File: src/rtl/mem_ctrl_pkg.sv
// Shared types and defaults for the memory-stage access controller.
// Also consumed by the fetch-side timeout logic.
package mem_ctrl_pkg;

  localparam int ADDR_W_DEF  = 16;
  localparam int DATA_W_DEF  = 16;
  localparam int TIMEOUT_DEF = 31;

  typedef enum logic [2:0] {
    S_IDLE,
    S_REQ,
    S_WAIT,
    S_DONE,
    S_ERR
  } state_e;

endpackage

File: src/rtl/mem_timeout_ctr.sv
// Clearable saturating up-counter with a terminal-count flag.
// Shared by the data-memory and instruction-fetch controllers.
module mem_timeout_ctr #(
  parameter int MAX = 31,
  parameter int W   = $clog2(MAX + 1)
) (
  input  logic clk,
  input  logic rst,
  input  logic clr,
  input  logic inc,
  output logic tc
);

  logic [W-1:0] cnt_q, cnt_d;

  assign tc = (cnt_q == W'(MAX));

  always_comb begin
    cnt_d = cnt_q;
    if (clr) begin
      cnt_d = '0;
    end else if (inc && !tc) begin
      cnt_d = cnt_q + 1'b1;
    end
  end

  always_ff @(posedge clk) begin
    if (rst) begin
      cnt_q <= '0;
    end else begin
      cnt_q <= cnt_d;
    end
  end

endmodule

File: src/rtl/mem_access_ctrl.sv
// Memory-stage controller: one load/store per instruction against a
// stalling data memory, with sticky error on bad or timed-out access.
module mem_access_ctrl
  import mem_ctrl_pkg::*;
#(
  parameter int ADDR_W  = ADDR_W_DEF,
  parameter int DATA_W  = DATA_W_DEF,
  parameter int TIMEOUT = TIMEOUT_DEF
) (
  input  logic              clk,
  input  logic              rst,
  input  logic              req_valid,
  input  logic              mem_read,
  input  logic              mem_write,
  input  logic [ADDR_W-1:0] alu_res,
  input  logic [DATA_W-1:0] store_data,
  output logic              stall_pipe,
  output logic [DATA_W-1:0] load_data,
  output logic              load_valid,
  output logic              err,
  output logic              dm_en,
  output logic              dm_wr,
  output logic [ADDR_W-1:0] dm_addr,
  output logic [DATA_W-1:0] dm_wdata,
  input  logic              dm_stall,
  input  logic              dm_done,
  input  logic [DATA_W-1:0] dm_rdata
);

  localparam int CNT_W = $clog2(TIMEOUT + 1);

  state_e            state_q, state_d;
  logic              dm_wr_q, dm_wr_d;
  logic [ADDR_W-1:0] dm_addr_q, dm_addr_d;
  logic [DATA_W-1:0] dm_wdata_q, dm_wdata_d;
  logic [DATA_W-1:0] load_data_q, load_data_d;
  logic              mem_op;
  logic              cnt_clr, cnt_inc, cnt_tc;

  assign mem_op = req_valid & (mem_read | mem_write);

  // Count is 1 on the first WAIT cycle, so tc marks the last allowed one.
  mem_timeout_ctr #(
    .MAX (TIMEOUT),
    .W   (CNT_W)
  ) u_tmo (
    .clk (clk),
    .rst (rst),
    .clr (cnt_clr),
    .inc (cnt_inc),
    .tc  (cnt_tc)
  );

  always_comb begin
    state_d     = state_q;
    dm_wr_d     = dm_wr_q;
    dm_addr_d   = dm_addr_q;
    dm_wdata_d  = dm_wdata_q;
    load_data_d = load_data_q;
    cnt_clr     = 1'b0;
    cnt_inc     = 1'b0;
    unique case (state_q)
      S_IDLE: begin
        cnt_clr = 1'b1;
        if (mem_op && mem_read && mem_write) begin
          state_d = S_ERR;
        end else if (mem_op && alu_res[0]) begin
          state_d = S_ERR;
        end else if (mem_op) begin
          dm_wr_d    = mem_write;
          dm_addr_d  = alu_res;
          dm_wdata_d = store_data;
          state_d    = S_REQ;
        end
      end
      S_REQ: begin
        if (!dm_stall) begin
          if (dm_done) begin
            state_d = S_DONE;
            if (!dm_wr_q) load_data_d = dm_rdata;
          end else begin
            state_d = S_WAIT;
            cnt_inc = 1'b1;
          end
        end
      end
      S_WAIT: begin
        cnt_inc = 1'b1;
        if (dm_done) begin
          state_d = S_DONE;
          if (!dm_wr_q) load_data_d = dm_rdata;
        end else if (cnt_tc) begin
          state_d = S_ERR;
        end
      end
      S_DONE: begin
        cnt_clr = 1'b1;
        state_d = S_IDLE;
      end
      S_ERR: begin
        state_d = S_ERR;
      end
      default: begin
        state_d = S_IDLE;
      end
    endcase
  end

  always_ff @(posedge clk) begin
    if (rst) begin
      state_q     <= S_IDLE;
      dm_wr_q     <= 1'b0;
      dm_addr_q   <= '0;
      dm_wdata_q  <= '0;
      load_data_q <= '0;
    end else begin
      state_q     <= state_d;
      dm_wr_q     <= dm_wr_d;
      dm_addr_q   <= dm_addr_d;
      dm_wdata_q  <= dm_wdata_d;
      load_data_q <= load_data_d;
    end
  end

  assign dm_en      = (state_q == S_REQ);
  assign dm_wr      = dm_wr_q;
  assign dm_addr    = dm_addr_q;
  assign dm_wdata   = dm_wdata_q;
  assign load_data  = load_data_q;
  assign load_valid = (state_q == S_DONE) && !dm_wr_q;
  assign err        = (state_q == S_ERR);
  assign stall_pipe = ((state_q == S_IDLE) && mem_op)
                    || (state_q == S_REQ)
                    || (state_q == S_WAIT)
                    || (state_q == S_ERR);

endmodule

File: config.mk
export PLATFORM = ihp-sg13g2
export DESIGN_NAME = mem_access_ctrl
export DESIGN_NICKNAME = d
export VERILOG_FILES = /design/src/rtl/mem_ctrl_pkg.sv /design/src/rtl/mem_timeout_ctr.sv /design/src/rtl/mem_access_ctrl.sv
export SDC_FILE = /design/constraint.sdc
export NUM_CORES = 1
export LEC_CHECK = 0
export BUFFER_PORTS_ARGS = -buffer_cell sg13g2_buf_2
export CAP_MARGIN = 40
export CORE_ASPECT_RATIO = 1.4
export CORE_MARGIN = 20
export CORE_UTILIZATION = 46
export DETAILED_ROUTE_END_ITERATION = 12
export GPL_ROUTABILITY_DRIVEN = 0
export GPL_TIMING_DRIVEN = 0
export PLACE_DENSITY = 0.78
export SYNTH_ARGS = -nofsm -noshare
export SYNTH_HDL_FRONTEND = slang
export SYNTH_SLANG_ARGS = --single-unit
export TNS_END_PERCENT = 100
File: constraint.sdc
create_clock -name clk -period 1.2 [get_ports clk]
set_input_delay 0.24 -clock clk [delete_from_list [all_inputs] [get_ports clk]]
set_output_delay 0.24 -clock clk [all_outputs]
set_load 0.05 [all_outputs]
File: ihp-sg13g2_excerpts/config.mk
# Some lines of ihp-sg13g2/config.mk
# A value set with ?= is a default, which the design's own settings replace.
export DONT_USE_CELLS += \
sg13g2_lgcp_1 \
sg13g2_sighold \
sg13g2_slgcp_1 \
sg13g2_dfrbp_2
export CORE_MARGIN ?= 17.5
export PLACE_DENSITY ?= 0.65
export MIN_ROUTING_LAYER    ?= Metal2
export MAX_ROUTING_LAYER    ?= Metal5
File: ihp-sg13g2_excerpts/tech.lef
# Some lines of ihp-sg13g2/lef/sg13g2_tech.lef
LAYER Metal2
  TYPE ROUTING ;
  DIRECTION VERTICAL ;
  PITCH 0.48 ;
  WIDTH 0.20 ;
END Metal2
LAYER Metal3
  TYPE ROUTING ;
  DIRECTION HORIZONTAL ;
  PITCH 0.42 ;
  WIDTH 0.20 ;
END Metal3
LAYER Metal4
  TYPE ROUTING ;
  DIRECTION VERTICAL ;
  PITCH 0.48 ;
  WIDTH 0.20 ;
END Metal4
LAYER Metal5
  TYPE ROUTING ;
  DIRECTION HORIZONTAL ;
  PITCH 0.42 ;
  WIDTH 0.20 ;
END Metal5
# Some lines of ihp-sg13g2/lef/sg13g2_stdcell.lef
SITE CoreSite
  CLASS CORE ;
  SIZE 0.48 BY 3.78 ;
END CoreSite
File: ihp-sg13g2_excerpts/setRC.tcl
# Some lines of ihp-sg13g2/setRC.tcl
# kohm/um and pF/um, for estimates until the routed wires are extracted.
set_layer_rc -layer Metal2 -resistance 2.53519E-03 -capacitance 1.69121E-04
set_layer_rc -layer Metal3 -resistance 1.54329E-03 -capacitance 1.82832E-04
set_layer_rc -layer Metal4 -resistance 6.31424E-04 -capacitance 1.66454E-04
set_layer_rc -layer Metal5 -resistance 6.84051E-04 -capacitance 8.57431E-05
set_wire_rc -signal -resistance 2.07259E-03 -capacitance 1.73072E-04
set_wire_rc -clock -resistance 2.48603E-03 -capacitance 1.44812E-04
File: ihp-sg13g2_excerpts/cells.lib
/* An excerpt, not the whole library; the values are those that the flow read. Cells: for some kinds
   of gate, the type with the most instances after synthesis (run 1). Some cells of the worst setup
   path after synthesis (run 1) are included. Some of that path's arcs have their delay table, in
   full. Where several tables fit an arc's edges, the slowest sets its delay; tables that set no
   delay on this path are left out. The other tables are samples, cut to their first index points.
   Other cells, attributes and tables are omitted. */
/* ihp-sg13g2/lib/sg13g2_stdcell_typ_1p20V_25C.lib */
library (sg13g2_stdcell_typ_1p20V_25C) {
  delay_model : table_lookup;
  capacitive_load_unit (1,pf);
  leakage_power_unit : "1pW";
  time_unit : "1ns";
  voltage_unit : "1V";
  input_threshold_pct_fall : 50;
  input_threshold_pct_rise : 50;
  nom_temperature : 25;
  nom_voltage : 1.2;
  output_threshold_pct_fall : 50;
  output_threshold_pct_rise : 50;
  slew_lower_threshold_pct_fall : 20;
  slew_lower_threshold_pct_rise : 20;
  slew_upper_threshold_pct_fall : 80;
  slew_upper_threshold_pct_rise : 80;
  operating_conditions (sg13g2_stdcell_typ_1p20V_25C) {
    process : 1;
    temperature : 25;
    voltage : 1.2;
  }
  power_lut_template (POWER_7x7ds1) {
    variable_1 : input_transition_time;
    variable_2 : total_output_net_capacitance;
  }
  lu_table_template (TIMING_DELAY_7x7ds1) {
    variable_1 : input_net_transition;
    variable_2 : total_output_net_capacitance;
  }
  power_lut_template (passive_POWER_7x1ds1) {
    variable_1 : input_transition_time;
  }
  cell (sg13g2_a21oi_1) {
    area : 9.072;
    cell_leakage_power : 114.477;
    pin (Y) {
      direction : "output";
      function : "!((A1*A2)+B1)";
    }
    pin (A1) {
      direction : "input";
      capacitance : 0.00301392;
      rise_capacitance : 0.00298592;
      fall_capacitance : 0.00304192;
    }
    pin (A2) {
      direction : "input";
      capacitance : 0.00304949;
      rise_capacitance : 0.00309582;
      fall_capacitance : 0.00300316;
    }
    pin (B1) {
      direction : "input";
      capacitance : 0.00287829;
      rise_capacitance : 0.0029488;
      fall_capacitance : 0.00280779;
    }
  }
  cell (sg13g2_buf_8) {
    area : 23.5872;
    pin (X) {
      direction : "output";
      function : "A";
      timing () {
        related_pin : "A";
        timing_sense : positive_unate;
        timing_type : combinational;
        cell_rise (TIMING_DELAY_7x7ds1) {
          index_1 ("0.0186, 0.0966, 0.174, 0.3294, 0.6408, 1.263, 2.5074");
          index_2 ("0.001, 0.1872, 0.312, 0.5184, 0.864, 1.44, 2.4");
          values ( \
            "0.0558704, 0.128711, 0.172578, 0.244419, 0.365035, 0.565099, 0.898737", \
            "0.0936785, 0.167695, 0.211413, 0.283443, 0.403843, 0.604508, 0.938082", \
            "0.118276, 0.194256, 0.23788, 0.309986, 0.430223, 0.630608, 0.964049", \
            "0.153844, 0.234287, 0.277558, 0.348997, 0.468887, 0.668695, 1.00243", \
            "0.202884, 0.292883, 0.335451, 0.406911, 0.526009, 0.725633, 1.05896", \
            "0.269509, 0.377137, 0.419155, 0.489546, 0.608051, 0.806617, 1.13888", \
            "0.359444, 0.487487, 0.536873, 0.606497, 0.725066, 0.923544, 1.25452" \
          );
        }
      }
    }
    pin (A) {
      direction : "input";
      capacitance : 0.00856578;
      rise_capacitance : 0.00870885;
      fall_capacitance : 0.00842272;
    }
  }
  cell (sg13g2_dfrbpq_1) {
    area : 48.9888;
    cell_leakage_power : 510.516;
    pin (Q) {
      direction : "output";
      function : "IQ";
    }
    pin (CLK) {
      direction : "input";
      capacitance : 0.00276968;
      rise_capacitance : 0.00296935;
      fall_capacitance : 0.00253673;
      internal_power () {
        rise_power (passive_POWER_7x1ds1) {
          index_1 ("0.0186, 0.0966");
          values ( \
            "0.0110468, 0.0106605" \
          );
        }
      }
    }
    pin (D) {
      direction : "input";
      capacitance : 0.00141962;
      rise_capacitance : 0.00140953;
      fall_capacitance : 0.00142972;
    }
    pin (RESET_B) {
      direction : "input";
      capacitance : 0.00508666;
      rise_capacitance : 0.00509659;
      fall_capacitance : 0.00507838;
    }
    ff (IQ,IQN) {
      clear : "RESET_B'";
      clocked_on : "CLK";
      next_state : "D";
    }
  }
  cell (sg13g2_mux2_1) {
    area : 18.144;
    pin (X) {
      direction : "output";
      function : "(!S*A0)+(S*A1)";
      timing () {
        related_pin : "S";
        timing_sense : negative_unate;
        timing_type : combinational;
        when : "(A0 * !A1)";
        cell_fall (TIMING_DELAY_7x7ds1) {
          index_1 ("0.0186, 0.0966, 0.174, 0.3294, 0.6408, 1.263, 2.5074");
          index_2 ("0.001, 0.0234, 0.039, 0.0648, 0.108, 0.18, 0.3");
          values ( \
            "0.138607, 0.204684, 0.240811, 0.299048, 0.395457, 0.555442, 0.821987", \
            "0.171992, 0.237997, 0.274246, 0.332492, 0.428918, 0.58914, 0.855724", \
            "0.193266, 0.259153, 0.295551, 0.353757, 0.450214, 0.610351, 0.876965", \
            "0.223782, 0.289763, 0.326061, 0.384371, 0.480781, 0.640974, 0.90745", \
            "0.268417, 0.334422, 0.370815, 0.429111, 0.525507, 0.685743, 0.952196", \
            "0.330238, 0.396961, 0.433315, 0.491585, 0.588106, 0.748273, 1.01484", \
            "0.412935, 0.481315, 0.517845, 0.576458, 0.672935, 0.833431, 1.0999" \
          );
        }
      }
    }
    pin (A0) {
      direction : "input";
      capacitance : 0.00278055;
      rise_capacitance : 0.00282301;
      fall_capacitance : 0.00273808;
    }
    pin (A1) {
      direction : "input";
      capacitance : 0.00288461;
      rise_capacitance : 0.0029269;
      fall_capacitance : 0.00284232;
    }
    pin (S) {
      direction : "input";
      capacitance : 0.00505031;
      rise_capacitance : 0.00509659;
      fall_capacitance : 0.00500403;
    }
  }
  cell (sg13g2_nand2_1) {
    area : 7.2576;
    cell_leakage_power : 81.2456;
    pin (Y) {
      direction : "output";
      function : "!(A*B)";
      internal_power () {
        related_pin : "B";
        rise_power (POWER_7x7ds1) {
          index_1 ("0.0186, 0.0966");
          index_2 ("0.001, 0.0234, 0.039");
          values ( \
            "0.00191815, 0.00206323, 0.00203896", \
            "0.00176814, 0.00192937, 0.00193448" \
          );
        }
      }
    }
    pin (A) {
      direction : "input";
      capacitance : 0.00288593;
      rise_capacitance : 0.00292764;
      fall_capacitance : 0.00284422;
    }
    pin (B) {
      direction : "input";
      capacitance : 0.00297812;
      rise_capacitance : 0.00309603;
      fall_capacitance : 0.0028602;
    }
  }
  cell (sg13g2_nor2b_1) {
    area : 9.072;
    cell_leakage_power : 130.258;
    pin (Y) {
      direction : "output";
      function : "!(A+!B_N)";
    }
    pin (A) {
      direction : "input";
      capacitance : 0.00292348;
      rise_capacitance : 0.00299738;
      fall_capacitance : 0.00284958;
    }
    pin (B_N) {
      direction : "input";
      capacitance : 0.00226593;
      rise_capacitance : 0.00229613;
      fall_capacitance : 0.00223574;
    }
  }
  cell (sg13g2_nor2b_2) {
    area : 12.7008;
    pin (Y) {
      direction : "output";
      function : "!(A+!B_N)";
      timing () {
        related_pin : "B_N";
        timing_sense : positive_unate;
        timing_type : combinational;
        cell_rise (TIMING_DELAY_7x7ds1) {
          index_1 ("0.0186, 0.0966, 0.174, 0.3294, 0.6408, 1.263, 2.5074");
          index_2 ("0.001, 0.0468, 0.078, 0.1296, 0.216, 0.36, 0.6");
          values ( \
            "0.0785573, 0.213982, 0.30378, 0.452294, 0.700361, 1.11411, 1.80351", \
            "0.116584, 0.252127, 0.34221, 0.490906, 0.739416, 1.15316, 1.84362", \
            "0.14183, 0.278166, 0.368214, 0.51686, 0.765546, 1.17908, 1.86885", \
            "0.178896, 0.316831, 0.406917, 0.555457, 0.803968, 1.21797, 1.90772", \
            "0.230183, 0.372619, 0.462722, 0.611102, 0.859727, 1.27363, 1.96328", \
            "0.299348, 0.451771, 0.541562, 0.690273, 0.938432, 1.35275, 2.04218", \
            "0.39223, 0.563752, 0.653312, 0.801278, 1.05065, 1.46385, 2.15312" \
          );
        }
      }
    }
    pin (A) {
      direction : "input";
      capacitance : 0.00567165;
      rise_capacitance : 0.00582798;
      fall_capacitance : 0.00551533;
    }
    pin (B_N) {
      direction : "input";
      capacitance : 0.00268047;
      rise_capacitance : 0.00272502;
      fall_capacitance : 0.00263592;
    }
  }
}
### Word-level counts from Yosys, hierarchy flattened

Index checks and enable logic that the tools add are counted.

| cells by class | value |
|---|---|
| mux-type cells | 16 |
| equal/unequal tests | 8 |
| $add $sub $neg | 1 |
| bitwise gates (word level) | 4 |
| reductions and logical operators | 18 |

Operators with widths:

| operator | number |
|---|---|
| 16-bit 2-to-1 mux | 3 |
| 16-bit one-hot mux with 2 select lines | 1 |
| 3-bit 2-to-1 mux | 6 |
| 3-bit one-hot mux with 4 select lines | 1 |
| 3-bit by 2-bit == test with 1-bit output, second input constant | 2 |
| 1-bit logical AND | 6 |
| 5-bit by 1-bit adder with 5-bit output, second input constant | 1 |
| 5-bit == test, second input constant | 1 |
| 1-bit 2-to-1 mux | 4 |
| 4-bit != test, second input constant | 1 |
| 4-bit AND reduction | 1 |
| 2-bit OR reduction | 2 |
| 3-bit by 1-bit == test with 1-bit output, second input constant | 1 |
| 3-bit == test, second input constant | 1 |
| 3-bit logical NOT | 1 |
| 1-bit logical OR | 3 |
| 3-bit by 2-bit != test with 1-bit output, second input constant | 1 |
| 3-bit AND reduction | 1 |
| 1-bit logical NOT | 2 |
| 2-bit != test, second input constant | 1 |
| 1-bit inverter | 2 |
| 1-bit one-hot mux with 2 select lines | 1 |
| 2-bit AND reduction | 1 |
| 2-bit nonzero test | 1 |
| 2 further kinds | 2 |

| storage, ports and cells | value |
|---|---|
| bits in registers | 57 |
| input port bits | 55 |

### Longest topological paths before layout

Gate-level depths: netlist (run 1).

| depth | value |
|---|---|
| depth in word-level cells | 6 |
| depth in mapped cells | 7 |

### Modules after synthesis

From an unflattened synthesis (run 1), not the netlist that was laid out.

| unflattened totals | value |
|---|---|
| cell total of the unflattened synthesis | 293 |
| area, all modules | 5022.1 um^2 |

By module, submodules not included:

| module | area each (um^2) | cells each | seq. area each (um^2) | times used |
|---|---|---|---|---|
| mem_access_ctrl | 4550.4 | 265 | 2547.4 | 1 |
| mem_timeout_ctr | 471.7 | 28 | 244.9 | 1 |

### Worst setup path after synthesis (run 1)

No wires, ideal clock.

| timing | value |
|---|---|
| path kind | register -> register |
| start | register state_q[0] |
| end | register load_data_q[1], in the netlist load_data[1] |
| stages on the path, launching flop included | 6 |
| arrival time | 1124 ps |
| library setup time | 122 ps |
| clock period less this slack | 1246 ps |
| slack | -46 ps |
| buffers on the path | 1 |
| required time | 1078 ps |
| path through | dfrbpq_1 > nor2b_2 > a21oi_2 > nor4_2 > buf_8 > mux2_1 |

| on the way | value |
|---|---|
| longest elaborated chain between the ends | 3 |

RTL lines:

| element | RTL line | source |
|---|---|---|
| start, declared | mem_access_ctrl.sv:32 | `state_e state_q, state_d;` |
| start signal, assigned | mem_access_ctrl.sv:117 | `state_q <= state_d;` |
| 3-bit by 1-bit == test with 1-bit output / 3-bit by 2-bit == test with 1-bit output (equally long branches) | mem_access_ctrl.sv:62 | `unique case (state_q)` |
| 2-bit != test (no source line) / 2-bit nonzero test (equally long branches) | - |  |
| 2-bit AND reduction (no source line) | - |  |
| end signal, assigned | mem_access_ctrl.sv:121 | `load_data_q <= load_data_d;` |
| end, declared | mem_access_ctrl.sv:36 | `logic [DATA_W-1:0] load_data_q, load_data_d;` |

Several ways; a longest one is shown, not always the timed one.
A chain may end at the register's enable or synchronous reset.

### Final worst setup path (run 1)

| timing | value |
|---|---|
| start | register state_q[2] |
| end | output stall_pipe |

| on the way | value |
|---|---|
| longest elaborated chain between the ends | 5 |

RTL lines:

| element | RTL line | source |
|---|---|---|
| 3-bit logical NOT | mem_access_ctrl.sv:132 | `assign stall_pipe = ((state_q == S_IDLE) && mem_op)` |
| 1-bit logical AND | mem_access_ctrl.sv:132 |  |
| 1-bit logical OR | mem_access_ctrl.sv:133 | `\|\| (state_q == S_REQ)` |
| 1-bit logical OR | mem_access_ctrl.sv:134 | `\|\| (state_q == S_WAIT)` |
| 1-bit logical OR * | mem_access_ctrl.sv:135 | `\|\| (state_q == S_ERR);` |
| end, declared | mem_access_ctrl.sv:17 | `output logic stall_pipe,` |

Every way passes the cells marked *; elsewhere a longest branch is shown, timed or not.

### Cells and area after synthesis (run 1), for the excerpt's cell types

Instances and area:

| cell | number | area (um^2) |
|---|---|---|
| nand2_1 | 68 | 493.5 |
| dfrbpq_1 | 57 | 2792.4 |
| a21oi_1 | 40 | 362.9 |
| nor2b_1 | 34 | 308.4 |
| mux2_1 | 10 | 181.4 |
| buf_8 | 1 | 23.6 |
| nor2b_2 | 1 | 12.7 |
| types not in the excerpt (22) | 84 | 856.4 |
| all cells | 295 | 5031.3 |

### Worst setup path after synthesis (run 1), arc by arc

No wires, ideal clock.

| launch | value |
|---|---|
| path kind | register -> register |
| launch clock arrival | 0.0000 ns |

Arc by arc:

| cell | arc | edges | input slew (ns) | output load (pF) | arc delay (ns) |
|---|---|---|---|---|---|
| dfrbpq_1 | CLK->Q | rise->rise | 0.0000 | 0.0228 | 0.2107 |
| nor2b_2 | B_N->Y | rise->rise | 0.1008 | 0.0237 | 0.1851 |
| a21oi_2 | A2->Y | rise->fall | 0.1150 | 0.0054 | 0.0834 |
| nor4_2 | D->Y | fall->rise | 0.0540 | 0.0392 | 0.3056 |
| buf_8 | A->X | rise->rise | 0.3847 | 0.0510 | 0.1846 |
| mux2_1 | S->X | rise->fall | 0.0531 | 0.0014 | 0.1546 |

| at the end point | value |
|---|---|
| arrival time | 1.1240 ns |
| required time | 1.0782 ns |
| slack | -0.0458 ns |

==> results of run 1 <==
==> sequential cells by signal, indices dropped and copies added, names as in the netlist <==
name / count
u_tmo.cnt_q: 5
dm_wr: 1
load_data: 16
state_q: 3
dm_wdata: 16
dm_addr: 16
==> Yosys cell counts (all sizes together) <==
cell type / instances / area share, %
nand4: 1 / 0.22
nand3b: 3 / 0.76
xor2: 1 / 0.29
nor3: 9 / 1.6
buf: 19 / 4.0
nand3: 4 / 0.72
a21oi: 41 / 7.5
a221oi: 1 / 0.29
mux2: 16 / 6.0
nand2b: 5 / 0.90
a21o: 1 / 0.25
and2: 2 / 0.36
dfrbpq: 57 / 55
tiehi: 1 / 0.14
inv: 7 / 0.76
nor2: 10 / 1.4
or2: 1 / 0.18
nor4: 4 / 1.1
nand2: 68 / 9.8
and3: 3 / 0.76
nor2b: 35 / 6.4
o21ai: 6 / 1.1
==> logic make-up (layout without fill, tap and decap cells) <==
group,Yosys count,after routing,synth area share [%]
compound gates,49,49,9.12
xor+xnor,1,1,0.288
buf+inv,26,203,4.72
flops,57,57,55.5
mux,16,16,5.99
other cells,1,57,0.144
simple gates,145,145,24.2
==> report_power, final <==
group	internal, uW	switching [uW]
sequential	2680	37.4
combinational	348	400
clock	1090	599
total	4120	1040
==> final cells by class <==
class	count	area (um^2)	share of cell area, %
Buffer	17	256	3.24
Clock buffer	25	450	5.70
Clock inverter	7	38.1	0.483
Inverter	7	43.5	0.551
Multi-Input combinational cell	211	2290	29.0
Sequential cell	57	2800	35.4
Tie cell	57	414	5.24
Timing Repair Buffer	147	1610	20.4
==> worst min-delay path: stages <==
cell and delay [ns]:
buf_2 0.06, nand2_2 0.03, a21oi_2 0.05
==> metrics by stage <==
stage	instances	cell area (um^2)	hold WS [ns]	util [%]
after CTS	514	7220	0.0634	67.9
after detailed placement	473	6520	0.273	61.4
after global placement	457	6410	0.264	60.3
final	528	7900	0.0845	74.3
after floorplan	351	5450	0.275	-
after global routing	528	7900	0.0580	74.3
==> timing repair <==
action                     in CTS  in global routing
pin swaps                       5                 37
setup endpoints to repair      52                 45
setup buffers                  10                 15
resized for setup              32                 91
==> worst min-delay path by stage <==
stage	start	end	slack (ns)	cells past startpoint
after floorplan	u_tmo.cnt_q[1]	u_tmo.cnt_q[1]	0.27	2
after global placement	dm_addr[0]	dm_addr[0]	0.26	2
after detailed placement	dm_addr[0]	dm_addr[0]	0.27	2
after CTS	store_data[14]	dm_wdata[14]	0.06	3
after global routing	store_data[4]	dm_wdata[4]	0.06	3
final	store_data[7]	dm_wdata[7]	0.08	3
==> per-layer routing <==
layer / up-vias / GRT usage, % / wire length (um)
Metal1: 1420 / - / -
Metal2: 1142 / 20.4 / 7070
Metal3: 61 / 11.3 / 5060
Metal4: 0 / 0 / 356
Metal5: - / 0 / 0
==> summary.md, run 1 <==
| Metric | Value |
|---|---|
| Antenna Nets Post-Route | 0 |
| Crit path launch type | flop |
| Reg2reg start | state_q[1] |
| Final worst path period share | 107% |
| Rows | 32 |
| Worst min path class | input pin to flop |
| Top Family by Delay on Critical Path | buffers and inverters |
| Post-cts hold buffer count | 0 |
| Distinct cell type count after synthesis | 29 |
| Core Area | 10,600 um^2 |
| Avg WL per Cell | around 24 um |
| CP Data Arrival Time | roughly 1.1 ns |
| Total Neg Setup Slack | -0.310 ns |
| Pre-CTS setup slack | -0.612 ns |
| CTS tree | built |
| Die Y-Extent | about 160 um |
| Tot GR Track Use | 7.66% |
| Worst path slowest cell | dfrbpq_2 |
| FF-to-FF End | dm_wdata[9] |
| Max-fanout violation count | 1 |
| Run status | complete, but fails checks |
| Most common cell after layout, fill and taps aside | buf_2 |
| Max-slew headroom | between 80% and 90% |
| Share of cells above drive strength 1 | 43.0% |
| CP required | about 0.96 ns |
| Initial antenna violation count | 0 |
| Origin of the worst setup path | state_q[2] |
| Final min period | 1.29 ns |
| Die area | around 21,000 um^2 |
| Worst setup margin | -0.0873 ns |
| Detailed placement HPWL | 9.02 mm |
| Critical Path, Cell by Cell | buf_8 > buf_16 > nor2_2 > nor2b_1 > a221oi_1 > buf_4 |
| Htree depth | 4 |
| Power per Cell Area | about 650 nW/um^2 |
| N_taps | 0 |
| DRC | 0 |
| Critical path peak fanout | 5 |
| Die X | 128 um |
| Most frequent cells in the layout | buf_2, tiehi, dfrbpq_1, buf_1 |
| RSZ-0062 raised after global routing | yes |
| Number of global-route vias before repair | 2,611 |
| F_max | around 0.78 GHz |
| Syn Inst Count | a little under 300 |
| Leakage Power | between 0.2 and 0.25 uW |
| Largest net degree at the start of global routing | 17 |
| DR vias/cell | 4.97 |
| Cts bufs inserted | 17 |
| Synthesized area | about 5000 um^2 |
| Post-synthesis sequential area ratio | a little under three fifths |
| Worst reg2reg path depth | 7 |
| DRT iter0 DRCs | about 180 |
| Ports | ~110 |
| Longest Clk Path Bufs | 2 |
| Failing checks | fanout limit, setup timing |
| Total grt overflow | 0 |
| Average size of a mapped cell | around 17 um^2 |
| Setup violators final | 15 |
| Worst skew pair latency | roughly 0.33 ns |
| Syn-to-layout area delta | 56.9% |
| CP endpoint kind | primary output |
| Final Max Tran Viols | 0 |
| WP depth | 6 |
| Worst path max stage delay | 0.19 ns |
| Net count, final | between 500 and 600 |
| Num Clock Sinks | between 50 and 60 |
| Filler cells | between 400 and 500 |
| Initial Utilization | between 40% and 50% |
| Power, Total | about 5200 uW |
| Routed via count | around 2.6k |
| Measured slew at the worst slew-check pin | 0.266 ns |
| ANT cells | 0 |
| Setup CP Type | flop to primary output |
| Syn. warnings | 1 |
| CTS clk-pin slew, worst paths | ~0.030 ns |
| FF+latch count, synth | 57 |
| Worst path bufs/invs | 3 |
| Final-report hold violation count | 0 |
| First-pass GRT wire length | between 15 and 20 mm |
| Reported max-cap violation count | 0 |
| Peak supply drop | 0.0111 V |
| FF-to-FF setup slack | -0.04 ns |
| Number of I/O port buffers | around 110 |
| Clock Skews | 0.00623 ns |
| Post-Route WL | 12.5 mm |
| Root buf cell | buf_4 |
| Setup crit end | stall_pipe |
| Detailed Routing Iterations Pass 1 | 4 |
Note: power is estimated with default switching activity, not from simulation.
==> inputs of run 2 (changes only) <==
SETUP_SLACK_MARGIN = 0.1   (was not set)
==> summary.md, run 2 (synthesis gave the netlist of run 1 again) <==
| Metric | Value |
|---|---|
| Setup violators final | 37 (+22) |
| CTS tree | built |
| Run status | complete, but fails checks |
| ANT cells | 0 (unchanged) |
| Worst skew pair latency | 0.33 ns (about the same) |
| Filler cells | 420 (-7.5%) |
| Routed via count | 2,660 (+1.4%) |
| Metal3 Resource Use GR | 12.0% (+0.74 points) |
| Cts bufs inserted | 17 (unchanged) |
| Setup crit end | dm_wdata[10] |
| DRC | 0 (unchanged) |
| Most frequent cells in the layout | buf_2, tiehi, dfrbpq_1, nand2_2, buf_1 |
| Leakage Power | 0.226 uW (-5.8%) |
| Critical path peak fanout | 8 (+3) |
| Setup CP Type | flop to flop |
| RSZ-0062 raised after global routing | yes |
| Number of global-route vias before repair | 2,714 (+3.9%) |
| Final worst path period share | 112% (+4.9 points) |
| Peak supply drop | 0.00862 V (-22%) |
| Syn-to-layout area delta | 64.7% |
| CP endpoint kind | flop |
| Largest net degree at the start of global routing | 17 (unchanged) |
| Reg area | 2800 um^2 (unchanged) |
| Longest Clk Path Bufs | 2 (unchanged) |
| Metal2 GRT Util | 22.7% (+2.4 points) |
| Tot GR Track Use | 8.42% (+0.76 points) |
| Worst reg2reg path depth | 11 (+4) |
| Rows | 32 (unchanged) |
| Max-fanout violation count | 1 (unchanged) |
| FF-to-FF End | dm_wdata[10] |
| Crit path launch type | flop |
| Most common cell after layout, fill and taps aside | buf_2 |
| Reg2reg start | state_q[1] |
| Finished Core Util | 78.0% (+3.7 points) |
| CP Data Arrival Time | 1.55 ns (+0.50 ns) |
| Origin of the worst setup path | state_q[1] |
| FF-to-FF setup slack | -0.15 ns (-0.11 ns) |
| Measured slew at the worst slew-check pin | 0.260 ns (-0.00594 ns) |
| Num Clock Sinks | 57 (unchanged) |
| Net count, final | 579 (+1.6%) |
| Initial Utilization | 47.4% (unchanged) |
| Worst min path class | input pin to flop |
| Die Y-Extent | 164 um (unchanged) |
| Layout Cells excl Fill | 537 (+1.7%) |
| Core Area | 10,600 um^2 (unchanged) |
| Antenna Nets Post-Route | 0 (unchanged) |
| Htree depth | 4 (unchanged) |
| Clock Skews | 0.00778 ns (+0.00154 ns) |
| Total grt overflow | 0 (unchanged) |
| Failing checks | fanout limit, setup timing |
| Root buf cell | buf_4 |
| Final min period | 1.35 ns (+0.0585 ns) |
| Top Usage Layer GRT | Metal2 |
| Share of cells above drive strength 1 | 47.3% (+4.3 points) |
| Total Neg Setup Slack | -4.11 ns (-3.80 ns) |
| GRT Metal4 Usage | 0.134% (+0.13 points) |
| Final Max Tran Viols | 0 (unchanged) |
| Power, Total | 5250 uW (+1.8%) |
| Placed Cells | 473 (unchanged) |
| Multi-input gate area | 2370 um^2 (+3.5%) |
| First-pass GRT wire length | 19.0 mm (+10%) |
| Placed cell area | 6540 um^2 (+0.28%) |
| Worst setup margin | -0.146 ns (-0.0585 ns) |
| DRT iter0 DRCs | 144 (-21%) |
| Detailed Routing Iterations Pass 1 | 4 (unchanged) |
| Detailed placement HPWL | 8.77 mm (-2.7%) |
| Initial antenna violation count | 0 (unchanged) |
| Number of I/O port buffers | 106 (unchanged) |
| Die area | 21,000 um^2 (unchanged) |
| CTS clk-pin slew, worst paths | 0.03 ns (about the same) |
| Final-report hold violation count | 0 (unchanged) |
| Max-slew headroom | 89.6% (+0.24 points) |
| N_taps | 0 (unchanged) |
| Power per Cell Area | 634 nW/um^2 (-3.1%) |
| DR vias/cell | 4.95 (-0.29%) |
| Ports | 108 (unchanged) |
| F_max | 0.743 GHz (-4.3%) |
| Reported max-cap violation count | 0 (unchanged) |
| Die X | 128 um (unchanged) |
| Post-Route WL | 12.9 mm (+3.2%) |
| CP required | 1.40 ns (+0.44 ns) |
| Avg WL per Cell | 24.0 um (+1.5%) |
| Post-Layout Inst Area | 8290 um^2 (+5.0%) |
-- run 2: cell count changes in the layout (fill, tap and decap cells not counted), moves of 3 or more --
cell	before	now
nand2_2	34	46
nor3_1	7	4
nand2_1	34	22
buf_2	109	112
nor3_2	2	5
buf_16	6	12
-- run 2: cell type report --
cell class / instances / area share [%]
Buffer: 19 / 4.71
Clock buffer: 25 / 5.43
Clock inverter: 7 / 0.460
Inverter: 7 / 0.482
Multi-Input combinational cell: 211 / 28.5
Sequential cell: 57 / 33.8
Tie cell: 57 / 4.99
Timing Repair Buffer: 154 / 21.6
-- run 2: critical path, cell delays in order, from the launching register on --
cell	delay, ns
dfrbpq_2	0.20
buf_16	0.08
buf_16	0.07
buf_2	0.08
nor4_2	0.17
buf_1	0.12
and3_1	0.13
buf_8	0.10
buf_16	0.07
buf_16	0.07
nand2_2	0.05
a21oi_2	0.07
-- run 2: metal layers --
metal | wire length (um) | vias to the layer above
Metal4 | 245 | 0
Metal2 | 7440 | 1168
Metal1 | - | 1448
Metal3 | 5200 | 44
Metal5 | 0 | -
-- run 2: power by group --
group	total, uW	switching, uW	internal [uW]
clock network	1690	599	1090
registers	2720	38.0	2680
logic	838	427	411
total	5250	1060	4190
-- run 2: worst min-delay path by stage --
stage                   start             end  slack [ns]  depth (start not counted)
2_1_floorplan  u_tmo.cnt_q[1]  u_tmo.cnt_q[1]        0.27                          2
3_3_place_gp       dm_addr[0]      dm_addr[0]        0.26                          2
3_5_place_dp       dm_addr[0]      dm_addr[0]        0.26                          2
4_1_cts            alu_res[7]      dm_addr[7]        0.06                          3
5_1_grt           alu_res[13]     dm_addr[13]        0.05                          3
6_report          alu_res[13]     dm_addr[13]        0.07                          3
-- run 2: timing repair --
| action | CTS | global route |
|---|---|---|
| endpoints found under the setup margin | 54 | 56 |
| resized for setup | 114 | 43 |
| setup buffers | 23 | 9 |
| endpoints found under the hold margin | 0 | 0 |
| pin swaps | 35 | 23 |
| hold buffers | 0 | 0 |
-- run 2: per-stage QoR --
stage / worst slack [ns] / hold slack (ns)
after floorplan: -0.0364 / 0.275
after global placement: -0.214 / 0.264
after detailed placement: -0.643 / 0.264
after CTS: -0.0846 / 0.0621
after global routing: -0.232 / 0.0534
final: -0.146 / 0.0727
==> inputs of run 3 (changes only) <==
CORE_ASPECT_RATIO = 0.7   (was 1.4)
==> summary.md, run 3 (synthesis gave the netlist of run 1 again) <==
| Metric | Value |
|---|---|
| Run status | complete, but fails checks |
| Failing checks | fanout limit, setup timing |
| CP endpoint kind | flop |
| CP Data Arrival Time | 1.53 ns (-0.02 ns) |
| Rows | 22 (-31%) |
| Avg WL per Cell | 24.1 um (+0.27%) |
| Largest net degree at the start of global routing | 17 (unchanged) |
| Core Area | 10,400 um^2 (-2.3%) |
| DR vias/cell | 5.06 (+2.1%) |
| CTS clk-pin slew, worst paths | 0.03 ns (about the same) |
| Reg area | 2800 um^2 (unchanged) |
| Syn-to-layout area delta | 63.6% |
| Clock Skews | 0.00599 ns (-0.00178 ns) |
| Total grt overflow | 0 (unchanged) |
| GRT Metal4 Usage | 0% (-0.13 points) |
| Reported max-cap violation count | 0 (unchanged) |
| Initial Utilization | 48.5% (+1.1 points) |
| Die X | 165 um (+29%) |
| Initial antenna violation count | 0 (unchanged) |
| CTS tree | built |
| N_taps | 0 (unchanged) |
| ANT cells | 0 (unchanged) |
| Tot GR Track Use | 7.92% (-0.50 points) |
| Final-report hold violation count | 0 (unchanged) |
| Gate power share | 15.7% (-0.3 points) |
| Metal2 GRT Util | 20.8% (-2.0 points) |
| Worst skew pair latency | 0.33 ns (about the same) |
| Worst setup margin | -0.124 ns (+0.0221 ns) |
| Most common cell after layout, fill and taps aside | buf_2 |
| F_max | 0.755 GHz (+1.7%) |
| Longest Clk Path Bufs | 2 (unchanged) |
| Worst min path class | input pin to flop |
| Post-Layout Inst Area | 8230 um^2 (-0.68%) |
| Cts bufs inserted | 17 (unchanged) |
| Final worst path period share | 110% (-1.8 points) |
| Crit path launch type | flop |
| Detailed Routing Iterations Pass 1 | 4 (unchanged) |
| Detailed placement HPWL | 9.17 mm (+4.5%) |
| First-pass GRT wire length | 18.4 mm (-3.3%) |
| Max-slew headroom | 90.4% (+0.76 points) |
| Final min period | 1.32 ns (-0.0221 ns) |
| Die area | 21,000 um^2 (about the same) |
| Setup violators final | 49 (+32%) |
| Peak supply drop | 0.0102 V (+18%) |
| Max-fanout violation count | 1 (unchanged) |
| CP required | 1.41 ns (about the same) |
| Filler cells | 415 (-1.2%) |
| Post-Route WL | 12.8 mm (-0.85%) |
| Htree depth | 4 (unchanged) |
| RSZ-0062 raised after global routing | yes |
| Share of cells above drive strength 1 | 46.5% (-0.78 points) |
| Clk pwr share | 32.1% (-0.2 points) |
| Post-cts hold buffer count | 0 (unchanged) |
| Net count, final | 574 (-0.86%) |
| Critical path peak fanout | 3 (-5) |
| Ports | 108 (unchanged) |
| Internal | 4170 uW (-0.51%) |
| Setup CP Type | flop to flop |
| Sw Ratio | 20.2% (-0.11 points) |
| Seq pwr share | 52.2% (+0.4 points) |
| Number of global-route vias before repair | 2,744 (+1.1%) |
| Routed via count | 2,685 (+0.94%) |
| Metal3 Resource Use GR | 11.9% (-0.10 points) |
| Antenna Nets Post-Route | 0 (unchanged) |
| Die Y-Extent | 128 um (-22%) |
| Number of I/O port buffers | 106 (unchanged) |
| DRT iter0 DRCs | 102 (-29%) |
| Measured slew at the worst slew-check pin | 0.241 ns (-0.0191 ns) |
| Leakage Power | 0.211 uW (-6.8%) |
| Num Clock Sinks | 57 (unchanged) |
| Placed Cells | 473 (unchanged) |
| Root buf cell | buf_4 |
| Placed cell area | 6540 um^2 (unchanged) |
| Most frequent cells in the layout | buf_2, tiehi, dfrbpq_1, nand2_2, buf_1 |
| Multi-input gate area | 2390 um^2 (+1.0%) |
| Power per Cell Area | 634 nW/um^2 (about the same) |
| DRC | 0 (unchanged) |
| Top Usage Layer GRT | Metal2 |
| Layout Cells excl Fill | 531 (-1.1%) |
| Sw power | 1050 uW (-1.2%) |
| Final Max Tran Viols | 0 (unchanged) |
[run 3: cell count changes in the layout (fill, tap and decap cells not counted), sizes merged]
cell	delta
buf	-6
[run 3: final cells by class]
class	instances	share of cell area [%]
inverter	7	0.529
sequential	57	34.0
buffer	19	4.74
timing repair buffer	149	20.9
tie	57	5.03
multi-input combinational	211	29.0
clock buffer	24	5.38
clock inverter	7	0.463
[run 3: power by group through the flow]
stage	logic, uW	registers, uW	clock network [uW]
2_1_floorplan	269	2850	0
3_3_place_gp	553	2740	0
3_5_place_dp	574	2740	0
4_1_cts	753	2720	1700
5_1_grt	872	2730	1780
6_report	821	2720	1670
[run 3: worst paths after layout]
| path | from | end | slack, ns | depth (start not counted) |
|---|---|---|---|---|
| worst max-delay path | state_q[1] | load_data[1] | -0.12 | 10 |
| worst min-delay path | alu_res[11] | dm_addr[11] | 0.08 | 3 |
| worst max register to register | state_q[1] | load_data[1] | -0.12 | 10 |
| worst min register to register | dm_addr[0] | dm_addr[0] | 0.29 | 2 |
[run 3: repair_timing]
action                     CTS  global route
resized for setup          120            31
setup endpoints to repair   53            58
pin swaps                   35            10
setup buffers               14            13
[run 3: layer usage]
metal | vias up | routed length [um]
Metal1 | 1432 | -
Metal2 | 1193 | 7470
Metal3 | 60 | 5060
Metal4 | 0 | 254
Metal5 | - | 0
[run 3: stage by stage]
step,hold slack (ns),util [%],setup slack (ns),TNS (ns),power (uW)
detailed placement,0.274,63.0,-0.485,-14.75,3310
finish,0.0834,79.3,-0.124,-2.77,5220
global placement,0.267,61.9,-0.242,-5.14,3290
global route,0.0548,79.3,-0.190,-6.81,5380
floorplan,0.275,-,-0.0364,-0.364,3120
CTS,0.0659,76.3,-0.121,-0.668,5170
[run 3: worst max-delay path, stage by stage, from the launching register on]
cell and delay [ns]:
dfrbpq_2 0.20, buf_16 0.08, buf_1 0.08, buf_8 0.08, nor2b_2 0.08, a21oi_2 0.09, nor4_2 0.13, buf_2 0.14
buf_8 0.09, buf_1 0.07, mux2_1 0.16
